<file path="src/rtl/prog_seq_pkg.sv">
// Shared types and default sizing for the program sequencer.
package prog_seq_pkg;

  localparam int unsigned DEF_NUM_PROGS = 3;
  localparam int unsigned DEF_CW        = 16;
  localparam logic [15:0] DEF_TIMEOUT   = 16'hFFFF;

  typedef enum logic [2:0] {
    S_IDLE   = 3'd0,
    S_RST    = 3'd1,
    S_START  = 3'd2,
    S_RUN    = 3'd3,
    S_REPORT = 3'd4,
    S_DONE   = 3'd5
  } state_t;

endpackage

</file>
<file path="src/rtl/cycle_timer.sv">
// Saturating RUN-cycle counter with a terminal-count flag at TIMEOUT-1.
module cycle_timer #(
  parameter int unsigned   CW      = 16,
  parameter logic [CW-1:0] TIMEOUT = '1
) (
  input  logic          Clk,
  input  logic          Reset,
  input  logic          clr,
  input  logic          en,
  output logic [CW-1:0] count,
  output logic          tc
);

  always_ff @(posedge Clk or negedge Reset) begin
    if (!Reset) begin
      count <= '0;
    end else if (clr) begin
      count <= '0;
    end else if (en && (count != '1)) begin
      count <= count + CW'(1);
    end
  end

  assign tc = (count == (TIMEOUT - CW'(1)));

endmodule

</file>
<file path="src/rtl/prog_sequencer.sv">
// Launches NUM_PROGS CPU programs back-to-back, times each under a watchdog,
// and reports every result on a valid/ready port.
module prog_sequencer
  import prog_seq_pkg::*;
#(
  parameter int unsigned   NUM_PROGS = DEF_NUM_PROGS,
  parameter int unsigned   RST_CYC   = 2,
  parameter int unsigned   START_CYC = 2,
  parameter int unsigned   CW        = DEF_CW,
  parameter logic [CW-1:0] TIMEOUT   = CW'(DEF_TIMEOUT),
  parameter int unsigned   PW        = $clog2(NUM_PROGS + 1)
) (
  input  logic          Clk,
  input  logic          Reset,
  input  logic          Go,
  output logic          CpuReset,
  output logic          CpuStart,
  input  logic          CpuAck,
  output logic          ResVld,
  input  logic          ResRdy,
  output logic [PW-1:0] ResProg,
  output logic [CW-1:0] ResCycles,
  output logic          ResTimeout,
  output logic          Busy,
  output logic          Done
);

  localparam int unsigned PH_MAX = (RST_CYC > START_CYC) ? RST_CYC : START_CYC;
  localparam int unsigned PHW    = (PH_MAX > 1) ? $clog2(PH_MAX) : 1;

  state_t          state, state_nxt;
  logic            go_q;
  logic [PW-1:0]   prog;
  logic [PHW-1:0]  ph;
  logic [CW-1:0]   count;
  logic            tc;
  logic            xfer;

  cycle_timer #(
    .CW      (CW),
    .TIMEOUT (TIMEOUT)
  ) u_timer (
    .Clk   (Clk),
    .Reset (Reset),
    .clr   (state == S_START),
    .en    ((state == S_RUN) && !CpuAck),
    .count (count),
    .tc    (tc)
  );

  assign xfer     = (state == S_REPORT) && ResVld && ResRdy;
  assign CpuReset = !Reset || (state == S_RST);

  always_comb begin
    state_nxt = state;
    case (state)
      S_IDLE:   if (!go_q && Go) state_nxt = S_RST;
      S_RST:    if (ph == PHW'(RST_CYC - 1)) state_nxt = S_START;
      S_START:  if (ph == PHW'(START_CYC - 1)) state_nxt = S_RUN;
      S_RUN:    if (CpuAck || tc) state_nxt = S_REPORT;
      S_REPORT: if (xfer) state_nxt = (ResTimeout || (prog == PW'(NUM_PROGS - 1))) ? S_DONE : S_START;
      S_DONE:   if (!Go) state_nxt = S_IDLE;
      default:  state_nxt = S_IDLE;
    endcase
  end

  // go_q resets high so a Go level already present at reset release is not an edge.
  always_ff @(posedge Clk or negedge Reset) begin
    if (!Reset) begin
      state      <= S_IDLE;
      go_q       <= 1'b1;
      prog       <= '0;
      ph         <= '0;
      CpuStart   <= 1'b0;
      ResVld     <= 1'b0;
      ResProg    <= '0;
      ResCycles  <= '0;
      ResTimeout <= 1'b0;
      Busy       <= 1'b0;
      Done       <= 1'b0;
    end else begin
      state <= state_nxt;
      go_q  <= Go;
      ph    <= ((state_nxt == state) && ((state == S_RST) || (state == S_START))) ? ph + PHW'(1) : '0;
      if (state_nxt == S_IDLE) begin
        prog <= '0;
      end else if (xfer && (state_nxt == S_START)) begin
        prog <= prog + PW'(1);
      end
      if ((state == S_RUN) && (state_nxt == S_REPORT)) begin
        ResProg    <= prog;
        ResCycles  <= count;
        ResTimeout <= !CpuAck;
      end
      CpuStart <= (state_nxt == S_START);
      ResVld   <= (state_nxt == S_REPORT);
      Busy     <= (state_nxt != S_IDLE) && (state_nxt != S_DONE);
      Done     <= (state_nxt == S_DONE);
    end
  end

endmodule

</file>
<file path="config.mk">
export PLATFORM = ihp-sg13g2
export DESIGN_NAME = prog_sequencer
export DESIGN_NICKNAME = d
export VERILOG_FILES = /design/src/rtl/prog_seq_pkg.sv /design/src/rtl/cycle_timer.sv /design/src/rtl/prog_sequencer.sv
export SDC_FILE = /design/constraint.sdc
export NUM_CORES = 1
export LEC_CHECK = 0
export BUFFER_PORTS_ARGS = -buffer_cell sg13g2_buf_1
export CAP_MARGIN = 10
export CELL_PAD_IN_SITES_DETAIL_PLACEMENT = 0
export CELL_PAD_IN_SITES_GLOBAL_PLACEMENT = 1
export CORE_ASPECT_RATIO = 0.9
export CORE_MARGIN = 20
export CORE_UTILIZATION = 40
export CTS_BUF_LIST = sg13g2_buf_16
export DETAILED_ROUTE_END_ITERATION = 8
export GPL_ROUTABILITY_DRIVEN = 0
export PLACE_DENSITY_LB_ADDON = 0.1
export SKIP_LAST_GASP = 1
export SYNTH_ARGS = -nofsm -noshare
export SYNTH_HDL_FRONTEND = slang
export SYNTH_SLANG_ARGS = --single-unit
</file>
<file path="constraint.sdc">
create_clock -name Clk -period 1.35 [get_ports Clk]
set_clock_uncertainty 0.2 [all_clocks]
set_input_delay 0.135 -clock Clk [delete_from_list [all_inputs] [get_ports Clk]]
set_output_delay 0.135 -clock Clk [all_outputs]
set_load 0.02 [all_outputs]
</file>
## After elaboration in Yosys (flattened, before gate mapping)

Cells that the tools add are included.

- Bits in registers: 46
- Output and inout port bits: 24
- Word-level logic and storage cells: 62

- $add $sub $neg: 3
- Equal/unequal tests: 13
- Muxes and demuxes: 13
- Reductions and logical operators: 21

Operators with widths:

| kind | count |
|---|---|
| $mux W16 | 2 |
| $mux W3 | 7 |
| $pmux W3 S6 | 1 |
| $add A16 B1 Y16 const B | 1 |
| $eq A16 B16 Y1 const B | 1 |
| $ne A16 B16 Y1 const B | 1 |
| $eq A3 B3 Y1 const B | 4 |
| $eq A3 B2 Y1 const B | 3 |
| $logic_and A1 B1 Y1 | 9 |
| $logic_not A3 Y1 | 2 |
| $logic_or A1 B1 Y1 | 4 |
| $mux W2 | 2 |
| $reduce_bool A2 Y1 | 2 |
| $eq A3 B1 Y1 const B | 1 |
| $eq A3 B3 Y1 | 1 |
| $logic_not A1 Y1 | 3 |
| $ne A3 B3 Y1 const B | 1 |
| $reduce_bool A3 Y1 | 1 |
| $add A2 B1 Y2 const B | 1 |
| $eq A2 B2 Y1 const B | 1 |
| $add A1 B1 Y1 const B | 1 |
| $mux W1 | 1 |

## Depth between registers and ports, before layout

- Depth in word-level cells: 9
- Mapped depth: 7
- Mapped depth without buffers: 5

## Hierarchy

Synthesis repeated with hierarchy kept, for this count alone.

- Cells, all modules: 189
- Area total of the unflattened synthesis: 3,788.5 µm²

Modules (own cells, without submodules):

| module | times used | cells an instance | area each (µm²) | sequential area each (µm²) |
|---|---|---|---|---|
| prog_sequencer | 1 | 98 | 2,307.9 | 1,469.7 |
| cycle_timer | 1 | 91 | 1,480.6 | 783.8 |

## Least setup slack after synthesis

No wires, ideal clock.

- Path kind: register to register
- Start: register u_timer.count[3]
- End: register ResCycles[13]
- Arrival time: 1.148 ns
- Data required time: 1.028 ns
- Slack: -0.120 ns
- Cell stages (with the launch flop): 8
- Buffers on the path: 2
- Clock period less this slack: 1.470 ns
- Cells stage by stage: dfrbpq_1 nand4_1 or2_2 nand3b_1 a21oi_1 buf_4 buf_8 mux2_1

- Word-level cells in the longest chain between the ends: 6

RTL lines:

| what | line | text |
|---|---|---|
| start, declared | cycle_timer.sv:10 | `output logic [CW-1:0] count,` |
| start signal, assigned | cycle_timer.sv:20 | `count <= count + CW'(1);` |
| $eq A16 B16 Y1 | cycle_timer.sv:24 | `assign tc = (count == (TIMEOUT - CW'(1)));` |
| $logic_or A1 B1 Y1 | prog_sequencer.sv:60 | `S_RUN: if (CpuAck \|\| tc) state_nxt = S_REPORT;` |
| $mux W3 | prog_sequencer.sv:60 |  |
| $pmux W3 S6 | prog_sequencer.sv:56 | `case (state)` |
| $eq A3 B3 Y1 | prog_sequencer.sv:90 | `if ((state == S_RUN) && (state_nxt == S_REPORT)) begin` |
| $logic_and A1 B1 Y1 | prog_sequencer.sv:90 |  |
| end signal, assigned | prog_sequencer.sv:92 | `ResCycles <= count;` |
| end, declared | prog_sequencer.sv:22 | `output logic [CW-1:0] ResCycles,` |

Every way passes these cells.
A chain may end at the register's enable or synchronous reset.

## Worst setup path in the final report

- Start: register u_timer.count[4]
- End: register ResCycles[2]

The elaborated chain is that of the path after synthesis.

==> results.txt <==
The worst setup path is of the register to register kind. The power dissipated by switching net loads is 0.994 mW. The number of placed instances, taps included, is 283. The flow ran to the end, but the final reports show violations. The initial detailed-routing violation count is 82. The initial antenna violation count came to 0. At the pin with the least slew margin, the transition time is 211 ps. The proportion of power drawn by combinational gates is 19.0%. The remaining antenna violation count is 0.

The internal power of the cells totals 3.53 mW. The worst path in the final design needs a cycle of 1440 ps, including I/O delays and setup. The floorplan has 24 rows. The clock-pin slew of the registers on the worst-case setup and hold paths is 20 ps. The number of setup violations in the final report is 24.

In the post-synthesis netlist, the biggest area contributors are sg13g2_dfrbpq_1, sg13g2_mux2_1, sg13g2_nor2_1. STA puts the critical path data required time at 1190 ps. Sequential cells were found to cover 57.6% of the synthesized design area. After synthesis the netlist holds a flip-flop and latch count of 46. The count of unresolved DRC violations after routing came out at 0. Among all cell types in the netlist, the one instantiated most often is sg13g2_dfrbpq_1. The pin count of the biggest net entering global routing came out at 9. In this design, the stage delay of the slowest critical-path cell is 180 ps. The floorplan core area is 9410 um^2.

The number of H-tree levels came out at 3. The part of the total power dissipated in sequential elements came out at 49.8%. Global routing finished with a remaining overflow of 0.

The amount of wire on Metal3 after detailed routing came out at 3520 um. The worst setup path is captured at a register. TritonCTS built the clock tree. The worst pin sits at a relative slew slack of 91.6%.

Setup repair after global routing could not meet its margin everywhere. The number of global-route vias before repair is 1,952. Dividing the detail-routed wire length by the instance count gives 25.3 um. The tree is rooted in a sg13g2_buf_16. The least setup slack across all paths after layout came out at -85.4 ps.

By count the netlist is led by sg13g2_dfrbpq_1, sg13g2_mux2_1, sg13g2_nor2_1, sg13g2_inv_1, sg13g2_nand2_1. The part of the total power dissipated in the clock network is 31.2%. The final number of hold-violating endpoints came out at 0.

A synthesized cell averages 19.4 um^2. The critical path goes through nand4_1 -> or2_2 -> nand3b_1 -> a21oi_2 -> buf_2 -> mux2_1. The number of cells in the finished layout apart from fillers came out at 305.

The number of cells on the worst reg-to-reg path came out at 6. The total iterations of the first detailed-routing run came out at 4. The max-fanout violation count came out at 0.

The largest individual stage delay along the critical path comes from the cell sg13g2_dfrbpq_2. The die covers 19,300 um^2. The number of slew-limit violations in the final report came to 0. The worst hold path belongs to the class primary input to asynchronous set/reset pin.

The netlist uses 30 different library cells. In this run the biggest area consumer among cell types represents 57.6% of the synthesized area. The largest total area in the synthesized netlist belongs to sg13g2_dfrbpq_1.

The static leakage power came out at 301 nW. The top achievable clock speed came out at 0.697 GHz. Power comes to 4.53 mW.

In the final design database the tool counted 305 nets. The total nets after synthesis is 207. The latest clock arrival within the worst-skew pair came out at 160 ps. IR analysis of the VDD net gives a maximum drop of 0.00651 V. The antenna cell count is 0. The total standard cell area after synthesis is 3910 um^2.

The width of the die is 144 um. The final reports fail on negative setup slack. Of the cells placed in the final design, the portion with a size suffix greater than 1 is 12.1%. The number of sinks driven by the clock tree came out at 46. The worst-path maximum fanout came out at 4. From bottom edge to top edge, the die measures 134 um. The post-DP HPWL came out at 5920 um. The TritonCTS buffer count is 9.

The total area of multi-input combinational cells came out at 1540 um^2. The clock passes through at most 2 buffers. The areal power density over the cells is 887 nW/um^2. The Metal4 wire length is 221 um. The initial core utilization came out at 41.6%. For this run, the number of Yosys warnings is 1. The total routed wire length on the Metal2 layer came out at 3970 um. The net switching fraction of the power came out at 22.0%.

The number of ports placed on the die boundary is 29. The cell count after synthesis is 202. The synthesis-to-finish area growth is 30.4%. The worst path arrival time is 1280 ps. For this run, the total global-route usage over all layers was measured as 5.80%.

The most used flip-flop cell after synthesis is sg13g2_dfrbpq_1. Using the TritonRoute via totals, the vias-per-cell ratio works out to 5.98. The first-pass GRT wire length came out at 12,400 um. The worst path uses 106% of the clock period. The routed design has 7710 um of wire. The count of max-cap constraint violations came out at 0. The via total after detailed routing is 1,823. STA classifies the critical path startpoint as a register.

The footprint of the flip-flops and latches came out at 2260 um^2. The count of buffers inserted at the top-level ports is 28. Fill cells in the final layout number 508.

The number of well-tap cells placed is 0.
## what timing repair did
| action | 4_1_cts | 5_1_grt |
|---|---|---|
| pin swaps | 2 | 3 |
| hold buffers | 1 | 0 |
| endpoints found under the setup margin | 24 | 40 |
| hold endpoints to repair | 1 | 0 |
| resized for setup | 5 | 7 |
| setup buffers | 2 | 4 |
## per-layer routing
metal,vias to the layer above,share of wire [%],GRT usage (%)
Metal5,-,0,0
Metal4,0,2.9,0.271
Metal1,954,-,-
Metal3,39,46,9.15
Metal2,830,51,14.6
## layout by cell type, fill, tap and decap left out, drive strengths merged, types with 4 or more instances in the layout
master  Yosys  layout
xnor2       7       7
a221oi      6       6
nand2      13      13
inv        15      22
nor3        7       7
dfrbpq     46      46
a21oi      10      10
nand4       8       8
buf         5     100
nor4        6       6
and2        7       7
mux2       18      18
nand2b      4       4
nand3       8       8
nor2       17      17
## cell families after synthesis
kind of cell,after synthesis,synth area share (%)
AO/OA/AOI/OAI,24,6.77
buffers and inverters,20,3.66
multiplexers,18,8.35
flip-flops,46,57.6
XOR/XNOR,10,3.71
AND/OR/NAND/NOR,84,19.9
## final timing paths
path	startpoint	to	slack (ps)
max	u_timer.count[4]	ResCycles[2]	-90
min	Reset	state[1]	60
max reg2reg	u_timer.count[4]	ResCycles[2]	-90
min reg2reg	ph	ph	90
max in group asynchronous	Reset	u_timer.count[4]	510
min in group Clk	ph	ph	90
## registers in the layout, indices dropped and copies added (netlist names)
signal and flops:
CpuStart 1, Done 1, ResTimeout 1, ResVld 1
ResCycles 16, go_q 1, state 3, Busy 1
ph 1, prog 2, ResProg 2, u_timer.count 16
## power by group through the flow
stage	logic (mW)	registers, mW	clock network, mW
6_report	0.860	2.25	1.41
5_1_grt	0.949	2.27	1.48
4_1_cts	0.847	2.25	1.44
3_5_place_dp	0.824	2.27	0
3_3_place_gp	0.801	2.26	0
2_1_floorplan	0.424	2.35	0
## critical path, delay by kind of cell, from the launching register on
| family | cells | cell delay [ps] |
|---|---|---|
| flip-flops | 1 | 180 |
| multiplexers | 1 | 170 |
| buffers and inverters | 1 | 150 |
| AND/OR/NAND/NOR | 3 | 460 |
| AO/OA/AOI/OAI | 1 | 160 |
## stage by stage
step	setup TNS [ps]	hold slack [ps]	utilization [%]	setup slack, ps	cell area (um^2)
after CTS	-768	69.6	53.6	-63.1	5040
after floorplan	-697	-5.26	-	-70.2	3960
after global placement	-8.99	76.3	48.2	-5.89	4540
final	-1150	62.8	54.3	-85.4	5100
after detailed placement	-719	80.1	48.2	-58.2	4540
after global routing	-3740	87.0	54.3	-159	5100
## area by class of cell
| class | count | area share [%] |
|---|---|---|
| clock inverters | 7 | 0.747 |
| inverters | 15 | 1.60 |
| repair buffers | 92 | 15.1 |
| flip-flops and latches | 46 | 44.3 |
| clock buffers | 9 | 8.00 |
| multi-input cells | 136 | 30.3 |
Power figures use the tool's default switching activity.
